--- config.mk ---
export PLATFORM = ihp-sg13g2
export DESIGN_NAME = register_file
export DESIGN_NICKNAME = d
export VERILOG_FILES = /design/src/rtl/register_file.sv
export SDC_FILE = /design/constraint.sdc
export NUM_CORES = 1
export LEC_CHECK = 0
export ABC_AREA = 1
export BUFFER_PORTS_ARGS = -buffer_cell sg13g2_buf_2
export CAP_MARGIN = 20
export CELL_PAD_IN_SITES_DETAIL_PLACEMENT = 1
export CELL_PAD_IN_SITES_GLOBAL_PLACEMENT = 2
export CORE_AREA = 22 22 347 253
export CTS_CLUSTER_SIZE = 6
export DETAILED_ROUTE_END_ITERATION = 8
export DIE_AREA = 0 0 369 275
export GPL_TIMING_DRIVEN = 0
export HOLD_SLACK_MARGIN = 0.15
export PLACE_DENSITY = 0.76
export REMOVE_ABC_BUFFERS = 1
export SETUP_SLACK_MARGIN = 0.15
export SLEW_MARGIN = 20
export SYNTH_ARGS = -nofsm -noshare
export SYNTH_HDL_FRONTEND = slang
export SYNTH_SLANG_ARGS = --single-unit
--- constraint.sdc ---
create_clock -name clock -period 4.5 [get_ports clock]
set_input_delay 0.45 -clock clock [delete_from_list [all_inputs] [get_ports clock]]
set_output_delay 0.45 -clock clock [all_outputs]
set_load 0.02 [all_outputs]
--- src/rtl/register_file.sv ---
// register_file: DEPTH x WIDTH register array with one synchronous write port and two
// combinational read ports. Entry 0 reads as zero and ignores writes; entry SP_INDEX is the
// stack pointer and resets/clears to SP_RESET. Reset is asynchronous and active-high; clear is
// a synchronous bulk reload of the reset contents and wins over a same-cycle write.
//
// Build option: define REGISTER_FILE_BYPASS_EN to forward write_data combinationally to any
// read port addressing the entry being written this cycle. Without it the read ports show
// stored contents only.
module register_file #(
   parameter int unsigned WIDTH    = 16,
   parameter int unsigned DEPTH    = 16,
   parameter int unsigned ADDR_W   = $clog2(DEPTH),
   parameter int unsigned SP_INDEX = 2,
   parameter logic [15:0] SP_RESET = 16'h7FFE
) (
   input  logic              clock,
   input  logic              reset,
   input  logic              write,
   input  logic [ADDR_W-1:0] write_addr,
   input  logic [WIDTH-1:0]  write_data,
   input  logic              clear,
   input  logic [ADDR_W-1:0] read_addr_a,
   output logic [WIDTH-1:0]  read_data_a,
   input  logic [ADDR_W-1:0] read_addr_b,
   output logic [WIDTH-1:0]  read_data_b
);

   // Stack-pointer reset value, truncated (or zero-extended) to the entry width.
   localparam logic [WIDTH-1:0] SpResetVal = WIDTH'(SP_RESET);

   // Current contents of every entry as seen by the read ports; entry 0 is a constant.
   logic [WIDTH-1:0] entry [DEPTH];

   assign entry[0] = '0;

   for (genvar e = 1; e < DEPTH; e++) begin : g_entry
      localparam logic [WIDTH-1:0] ResetVal = (e == int'(SP_INDEX)) ? SpResetVal : '0;

      logic [WIDTH-1:0] value_q;

      // Reset and clear reload the entry's reset value; otherwise take an addressed write.
      always_ff @(posedge clock or posedge reset) begin
         if (reset) begin
            value_q <= ResetVal;
         end else if (clear) begin
            value_q <= ResetVal;
         end else if (write && (write_addr == ADDR_W'(e))) begin
            value_q <= write_data;
         end
      end

      assign entry[e] = value_q;
   end

`ifdef REGISTER_FILE_BYPASS_EN
   logic fwd_valid;

   // A write that will actually land this edge; address 0 never forwards.
   assign fwd_valid = write && !clear && !reset && (write_addr != '0);

   // Read ports: forwarded write data on an address match, stored contents otherwise.
   always_comb begin
      read_data_a = entry[read_addr_a];
      read_data_b = entry[read_addr_b];
      if (fwd_valid && (read_addr_a == write_addr)) begin
         read_data_a = write_data;
      end
      if (fwd_valid && (read_addr_b == write_addr)) begin
         read_data_b = write_data;
      end
   end
`else
   // Read ports: stored contents only, no path from the write port.
   always_comb begin
      read_data_a = entry[read_addr_a];
      read_data_b = entry[read_addr_b];
   end
`endif

endmodule

======== Word level (Yosys, flattened, before mapping) ========
Cells that the tools add are included.
word-level totals
  register bits ........................... 240
  bits of input ports ..................... 32
  logic and storage cells ................. 100
  output and inout bits ................... 32
cells by class
  muxes and demuxes ....................... 36
  bitwise gates (word level) .............. 2
  $lt $le $gt $ge ......................... 2
  reductions and logical operators ........ 30
  eq/ne operators ......................... 15
operator list
  operator            number
  $mux 16             34
  $bmux 16 s4         2
  $eq 4x4->1 const B  8
  $reduce_bool 2->1   15
  $eq 4x3->1 const B  4
  $logic_and 1x1->1   15
  $ge 5x5->1 const B  2
  $not 4->5           2
  $eq 4x2->1 const B  2
  $eq 4x1->1 const B  1

======== Logic depth before layout (Yosys ltp) ========
Gate-level depths: netlist (run 1).
  word-level depth ........................ 4
  depth in mapped cells ................... 10

======== Least setup slack after synthesis (run 1) ========
No wires, ideal clock.
  path type ............................... input port to output port
  start point ............................. input port read_addr_a[0]
  end point ............................... output port read_data_a[0]
  arrival time ............................ 1117 ps
  buffers on the path ..................... 3
  slack ................................... 2933 ps
  data required time ...................... 4050 ps
  stages on the path ...................... 9
  cells stage by stage .................... buf_8 > inv_4 > nor2_1 > buf_4 > buf_8 > a21oi_1 > nand3_1 > nor2b_1 > nor2b_1
on the way
  cells in the longest elaborated chain, start to end .. 4
ends and longest elaborated chain
  element                                     line  source
  start, declared                             22    input logic [ADDR_W-1:0] read_addr_a,
  $not 4->5 (implied by the code)             75    read_data_a = entry[read_addr_a];
  $bmux 16 s4                                 75
  $mux 16 (implied by the code) (2 in a row)  75
  end, declared                               23    output logic [WIDTH-1:0] read_data_a,
Every way passes these cells. The select of a mux whose other input is x is not followed.

======== Worst setup path after layout (run 1) ========
  start point ............................. input port read_addr_b[1]
  end point ............................... output port read_data_b[14]
on the way
  cells in the longest elaborated chain, start to end .. 4
ends and longest elaborated chain
  element                                     line  source
  start, declared                             24    input logic [ADDR_W-1:0] read_addr_b,
  $not 4->5 (implied by the code)             76    read_data_b = entry[read_addr_b];
  $bmux 16 s4                                 76
  $mux 16 (implied by the code) (2 in a row)  76
  end, declared                               25    output logic [WIDTH-1:0] read_data_b
Every way passes these cells. The select of a mux whose other input is x is not followed.

==> key figures, run 1 <==
Run status
  • Status: finished clean

Route
  • DR DRC count: 0
  • Post-route ant nets: 0
  • Routed len/inst: 41.0 um
  • Iter 0 DRT Violations: 1015
  • Vias after detailed routing: 14900
  • Vias per cell: 6.65
  • TritonRoute pass-1 iters: 5
  • Final WL: 91900 um

Logic synthesis
  • Cell area after synthesis: 0.0264 mm^2
  • Synth top cells by count: nand2_1 (655), o21ai_1 (314), dfrbpq_1 (240), inv_1 (177), nand3_1 (157)
  • Area contributors post-synth: dfrbpq_1 (45%), nand2_1 (18%), o21ai_1 (11%)
  • Cell taking the most area after synthesis: dfrbpq_1
  • Synth top area share: between 40 and 50%
  • Post-synth cell types: 26
  • Most common cell in the synthesized netlist: nand2_1
  • Seq/Total Area, Yosys: 44.5%
  • Synth warnings: 1
  • Gate Count Post-Synth: 2001
  • Syn_area_per_cell: 13.2 um^2
  • Synth Register Bits: 240
  • Post-synth top flop: dfrbpq_1

Setup path
  • Setup CP Type: primary input to output port
  • Critical-path top delay cell: buf_1
  • Critical path, cell by cell: buf_2 -> buf_1 -> buf_1 -> inv_8 -> buf_1 -> nand2_2 -> buf_1 -> inv_4 -> buf_1 -> buf_1 -> buf_1 -> a21oi_1 -> a21oi_1 -> nand2_1 -> nand2_1 -> buf_2
  • Required @ worst endpoint: 4050 ps
  • Crit. Startpoint: read_addr_b[1]
  • Crit start category: primary input
  • Critical Path Sink Type: output port
  • R2r setup slk: 3990 ps
  • Reg-to-reg startpoint: g_entry[2].value_q[0]$_DFFE_PP0P_
  • Buffers & Inverters on Critical Path: 11
  • Most common cell on crit path: buf_1
  • Worst path arrival time: 3580 ps
  • CP max FO: 8
  • CP top delay family: buffers and inverters
  • CP max stage delay: between 300 and 400 ps

Place
  • Post-Place Cells: about 2200
  • Number of port buffers: 63
  • Hpwl dp: between 60000 and 70000 um
  • GP Congestion: 0.487
  • Place WS: around 490 ps

Power and ir drop
  • Pwr dens: 211 mW/mm^2
  • Clock network power share: 38.1%
  • Reg power frac: about half
  • Switching Share: 21.7%
  • P_sw: 1.34 mW
  • Combinational power share: 11.3%
  • Max VDD drop: 4.97 mV
  • Pint: 4.86 mW
  • Lkg Pwr: roughly 2700 nW

Flow run
  • Max Cap Violations: 0

Floorplanning
  • FP Rows: 60
  • Starting Density: around 36%
  • Die H: 275 um
  • Well-Tap Cells: 0
  • Core area: 0.0736 mm^2
  • Die area: 0.101 mm^2
  • IO Pins: 64
  • Die W: 369 um

Timing
  • Final period utilization: 89.5%
  • Final Max Tran Viols: 0
  • Worst-margin pin slew: about 510 ps
  • Worst Skew: 0 ps
  • Setup_tns: 0 ps
  • Pins over their fanout limit: 0
  • Setup ws final: 474 ps
  • Setup-failing EPs final: 0
  • Crit path time final: around 4000 ps
  • Max_slew headroom: 79.8%
  • RSZ-0062 raised after global routing: false
  • FMAX: 248 MHz
  • Final Hold Fails: 0

Cells and area
  • Area delta synth->final: 11.5%
  • Fill cell count: 5440
  • Non-Filler Instances: ~2200
  • Ant diodes: 0
  • Layout Nets: 2279
  • Final design utilization: approximately 40%
  • Largest regs: g_entry.value_q: 240 flops
  • Largest reg by FF count: g_entry.value_q
  • Largest register FFs: 240
  • Share of layout cells above drive strength 1: under 10%

Global route
  • Antenna violations before repair: 0
  • Largest net degree at the start of global routing: 9
  • Grt total ovfl: 0
  • Gr usage total: 11.7%
  • Vias in the first global route: 15000
  • First-pass GRT wire length: 130000 um

CTS
  • Clk sinks: 240
  • CTS root buf: buf_16
  • CTS Buffer Depth: 3
  • Postcts setup bufs: 0
  • Hold-fix buffers, CTS: 0
  • Post-cts sizing count: 0
  • CTS Buf Count: 49
  • CTS tree: built
  • Htree depth: 3
  • Clk Latency, worst-skew pair: 270 ps
  • Reg clk slew, reported paths: 20 ps

Min path
  • Hold Crit Class: register to register
  • Hold path startpoint: g_entry[14].value_q[9]$_DFFE_PP0P_
==> stage by stage <==
step	power (mW)	hold WS (ps)	instance area [um^2]
3_5_place_dp	3.85	281	27200
4_1_cts	6.19	289	29500
6_report	6.20	288	29500
2_1_floorplan	3.53	268	24700
3_3_place_gp	3.81	278	25200
5_1_grt	6.37	300	29500
==> path summary, 6_finish.rpt <==
path                                                      end  depth (start not counted)
max in group asynchronous  g_entry[15].value_q[8]$_DFFE_PP0P_                          7
hold / removal             g_entry[14].value_q[9]$_DFFE_PP0P_                          2
setup / recovery                              read_data_b[14]                         16
hold reg to reg            g_entry[14].value_q[9]$_DFFE_PP0P_                          2
setup reg to reg            g_entry[2].value_q[0]$_DFFE_PP0P_                          2
min in group asynchronous   g_entry[8].value_q[4]$_DFFE_PP0P_                          4
==> power by group through the flow <==
stage,combinational [mW],clock [mW],sequential (mW)
finish,0.699,2.36,3.14
global route,0.770,2.45,3.15
CTS,0.694,2.36,3.14
detailed placement,0.690,0,3.16
global placement,0.598,0,3.22
floorplan,0.347,0,3.18
==> placed cells by master, fill, tap and decap left out, types with 5 or more instances in the layout <==
cell / count
nor2_1: 62
o21ai_1: 314
dfrbpq_1: 240
inv_4: 5
buf_1: 277
nand3_1: 157
nor3_1: 14
nand2_2: 15
inv_2: 15
a21o_1: 8
nor2_2: 20
and2_1: 5
nand2b_1: 21
buf_16: 49
a22oi_1: 15
inv_1: 177
a21oi_1: 116
nand2_1: 655
buf_2: 63
==> logic make-up (layout without fill, tap and decap cells) <==
kind of cell | count (synthesis) | in the layout | synth area share [%]
simple gates | 958 | 958 | 28.3
mux | 2 | 2 | 0.137
compound gates | 457 | 457 | 16.0
buf+inv | 344 | 588 | 11.1
flops | 240 | 240 | 44.5
==> layout make-up <==
cell class                 instances  area, um^2  area share, %
sequential                       240       11800           39.9
timing repair buffer             340        2580           8.76
inverter                         199        1160           3.95
clock buffer                      49        2220           7.54
multi-input combinational       1417       11700           39.8
==> routing by layer <==
layer | wire, um | GRT usage [%] | vias to the layer above
Metal4 | 5050 | 0.704 | 4
Metal5 | 28 | 0 | -
Metal1 | - | - | 7108
Metal2 | 42700 | 26.7 | 7351
Metal3 | 44200 | 20.0 | 465
==> worst register-to-register path: stages, from the launching register on <==
cell      delay (ps)
dfrbpq_1         220
nand3_1          110
o21ai_1           50
(Power assumes the default switching activity.)
==> inputs of run 2 (changes only) <==
--- a/config.mk
+++ b/config.mk
@@ -16,7 +16,7 @@
 export DIE_AREA = 0 0 369 275
 export GPL_TIMING_DRIVEN = 0
 export HOLD_SLACK_MARGIN = 0.15
-export PLACE_DENSITY = 0.76
+export PLACE_DENSITY_LB_ADDON = 0.1
 export REMOVE_ABC_BUFFERS = 1
 export SETUP_SLACK_MARGIN = 0.15
 export SLEW_MARGIN = 20
==> run 2 against run 1 <==
Net effect: sequential power about the same; non-clock buffer count decreased by 2; critical path type unchanged; power decreased by 0.18%; combinational power decreased by 1%; hold slack about the same; utilization about the same; fmax increased by 2.8%; setup slack improved by 110 ps; register-to-register slack about the same; global-route usage about the same.
==> key figures, run 2 (synthesis results as in run 1) <==
Timing
  • Worst-margin pin slew: 608 ps (+100 ps)
  • Final Max Tran Viols: 0 (unchanged)
  • RSZ-0062 raised after global routing: false
  • Worst Skew: 0 ps (unchanged)
  • Setup-failing EPs final: 0 (unchanged)
  • Final period utilization: 87.0% (-2.4 points)
  • Setup_tns: 0 ps (unchanged)
  • Crit path time final: 3920 ps (-110 ps)
  • FMAX: 255 MHz (+2.8%)
  • Max_slew headroom: 75.8% (-4.0 points)
  • Worst hold slack: 288 ps (+0.418 ps)
  • Setup ws final: 584 ps (+110 ps)
  • Pins over their fanout limit: 0 (unchanged)
  • Final Hold Fails: 0 (unchanged)

Setup path
  • Critical Path Sink Type: output port
  • Setup CP Type: primary input to output port
  • Crit start category: primary input
  • CP max FO: 8 (unchanged)
  • Worst path arrival time: 3470 ps (-110 ps)
  • Required @ worst endpoint: 4050 ps (about the same)

Global route
  • Gr usage total: 11.7% (-0.031 points)
  • Vias in the first global route: 15100 (+0.85%)
  • Metal2 Use GR: 26.8% (+0.075 points)
  • Most congested layer reported by global routing: Metal2
  • Antenna violations before repair: 0 (unchanged)
  • Grt total ovfl: 0 (unchanged)
  • Metal3 Use GR: 19.9% (-0.092 points)
  • First-pass GRT wire length: 130000 um (-0.29%)
  • Largest net degree at the start of global routing: 9 (unchanged)
  • Global routing usage on Metal4: 0.467% (-0.24 points)

Cells and area
  • Non-Filler Instances: 2244 (-0.045%)
  • Layout Nets: 2277 (-0.088%)
  • Multi-input logic area: 0.0117 mm^2 (unchanged)
  • Largest regs: g_entry.value_q: 240 flops
  • Most frequent cells in the layout: nand2_1 (655), o21ai_1 (314), buf_1 (275), dfrbpq_1 (240), inv_1 (177)
  • Area delta synth->final: 11.5% (about the same)
  • Fill cell count: 5415 (-0.46%)
  • Share of layout cells above drive strength 1: 7.94% (about the same)
  • Most common cell after layout, fill and taps aside: nand2_1
  • Storage element area: 0.0118 mm^2 (unchanged)
  • Largest reg by FF count: g_entry.value_q
  • Largest register FFs: 240 (unchanged)

Power and ir drop
  • Pwr dens: 210 mW/mm^2 (-0.15%)
  • Reg power frac: 50.7% (about the same)
  • Max VDD drop: 3.75 mV (-25%)
  • Clock network power share: 38.1% (about the same)
  • Combinational power share: 11.2% (about the same)
  • P_sw: 1.33 mW (-0.82%)
  • Pint: 4.86 mW (about the same)
  • Total power: 6.19 mW (-0.18%)
  • Switching Share: 21.5% (-0.14 points)
  • Lkg Pwr: 2690 nW (+0.33%)

Route
  • Routed len/inst: 40.9 um (-0.23%)
  • TritonRoute pass-1 iters: 4 (-1)
  • Final WL: 91700 um (-0.27%)
  • Iter 0 DRT Violations: 876 (-14%)
  • Vias per cell: 6.62 (-0.50%)
  • Vias after detailed routing: 14800 (-0.55%)
  • DR DRC count: 0 (unchanged)
  • Post-route ant nets: 0 (unchanged)

Floorplanning
  • Well-Tap Cells: 0 (unchanged)
  • Die W: 369 um (unchanged)
  • Die H: 275 um (unchanged)
  • Core area: 0.0736 mm^2 (unchanged)
  • FP Rows: 60 (unchanged)
  • Starting Density: 35.9% (unchanged)
  • Die area: 0.101 mm^2 (unchanged)
  • IO Pins: 64 (unchanged)

Run status
  • Status: finished clean

CTS
  • Hold-fix buffers, CTS: 0 (unchanged)
  • CTS Buf Count: 49 (unchanged)
  • Htree depth: 3 (unchanged)
  • Postcts setup bufs: 0 (unchanged)
  • Post-cts sizing count: 0 (unchanged)
  • Clk Latency, worst-skew pair: 270 ps (about the same)
  • CTS tree: built
  • CTS Buffer Depth: 3 (unchanged)
  • Reg clk slew, reported paths: 20 ps (about the same)
  • Clk sinks: 240 (unchanged)
  • CTS root buf: buf_16

Place
  • Place WS: 601 ps (+115 ps)
  • GP Congestion: 0.481 (-1.2%)
  • Post-Place Cells: 2194 (-0.091%)
  • Hpwl dp: 69400 um (+1.4%)
  • Number of port buffers: 63 (unchanged)

Flow run
  • Max Cap Violations: 0 (unchanged)

Min path
  • Hold Crit Class: register to register
[run 2: power groups by stage]
stage          registers [mW]  logic [mW]  clock network, mW
2_1_floorplan            3.18       0.347                  0
3_5_place_dp             3.16       0.690                  0
3_3_place_gp             3.22       0.607                  0
5_1_grt                  3.15       0.769               2.45
6_report                 3.14       0.692               2.36
4_1_cts                  3.14       0.693               2.36
[run 2: worst max-delay path, stage by stage]
cell and delay [ps]:
buf_2 140, buf_1 340, buf_1 360, inv_4 70, buf_1 230, buf_1 300, nor2_1 100, buf_1 210
buf_1 370, buf_1 360, nand3_1 150, nand2_1 60, nor2_1 50, nand2_1 30, nor2b_1 120, buf_2 120
[run 2: layer usage]
layer / part of all wire (%) / vias to the layer above / wire, um
Metal1: - / 7110 / -
Metal2: 48 / 7311 / 44200
Metal3: 47 / 415 / 43500
Metal4: 4.1 / 10 / 3770
Metal5: 0.30 / - / 273
[run 2: layout make-up]
type / count / area share (%)
Multi-Input combinational cell: 1417 / 39.9
Antenna cell: 1 / 0.0185
Sequential cell: 240 / 39.9
Timing Repair Buffer: 338 / 8.72
Inverter: 199 / 3.95
Clock buffer: 49 / 7.54
[run 2: final timing paths]
path                            slack [ps]                            endpoint  cells after the start                               from
min in group asynchronous              920  g_entry[5].value_q[12]$_DFFE_PP0P_                      4                              reset
worst min register to register         290   g_entry[4].value_q[7]$_DFFE_PP0P_                      2  g_entry[4].value_q[7]$_DFFE_PP0P_
worst min-delay path                   290   g_entry[4].value_q[7]$_DFFE_PP0P_                      2  g_entry[4].value_q[7]$_DFFE_PP0P_
worst max register to register        3980   g_entry[2].value_q[3]$_DFFE_PP1P_                      2  g_entry[2].value_q[3]$_DFFE_PP1P_
worst max-delay path                   580                      read_data_a[0]                     16                     read_addr_a[0]
max in group asynchronous             2890   g_entry[4].value_q[4]$_DFFE_PP0P_                      6                              reset
[run 2: metrics by stage]
step	instance area (um^2)	util, %
2_1_floorplan	24700	-
3_3_place_gp	25200	34.3
3_5_place_dp	27200	37.0
4_1_cts	29500	40.0
5_1_grt	29500	40.0
6_report	29500	40.0
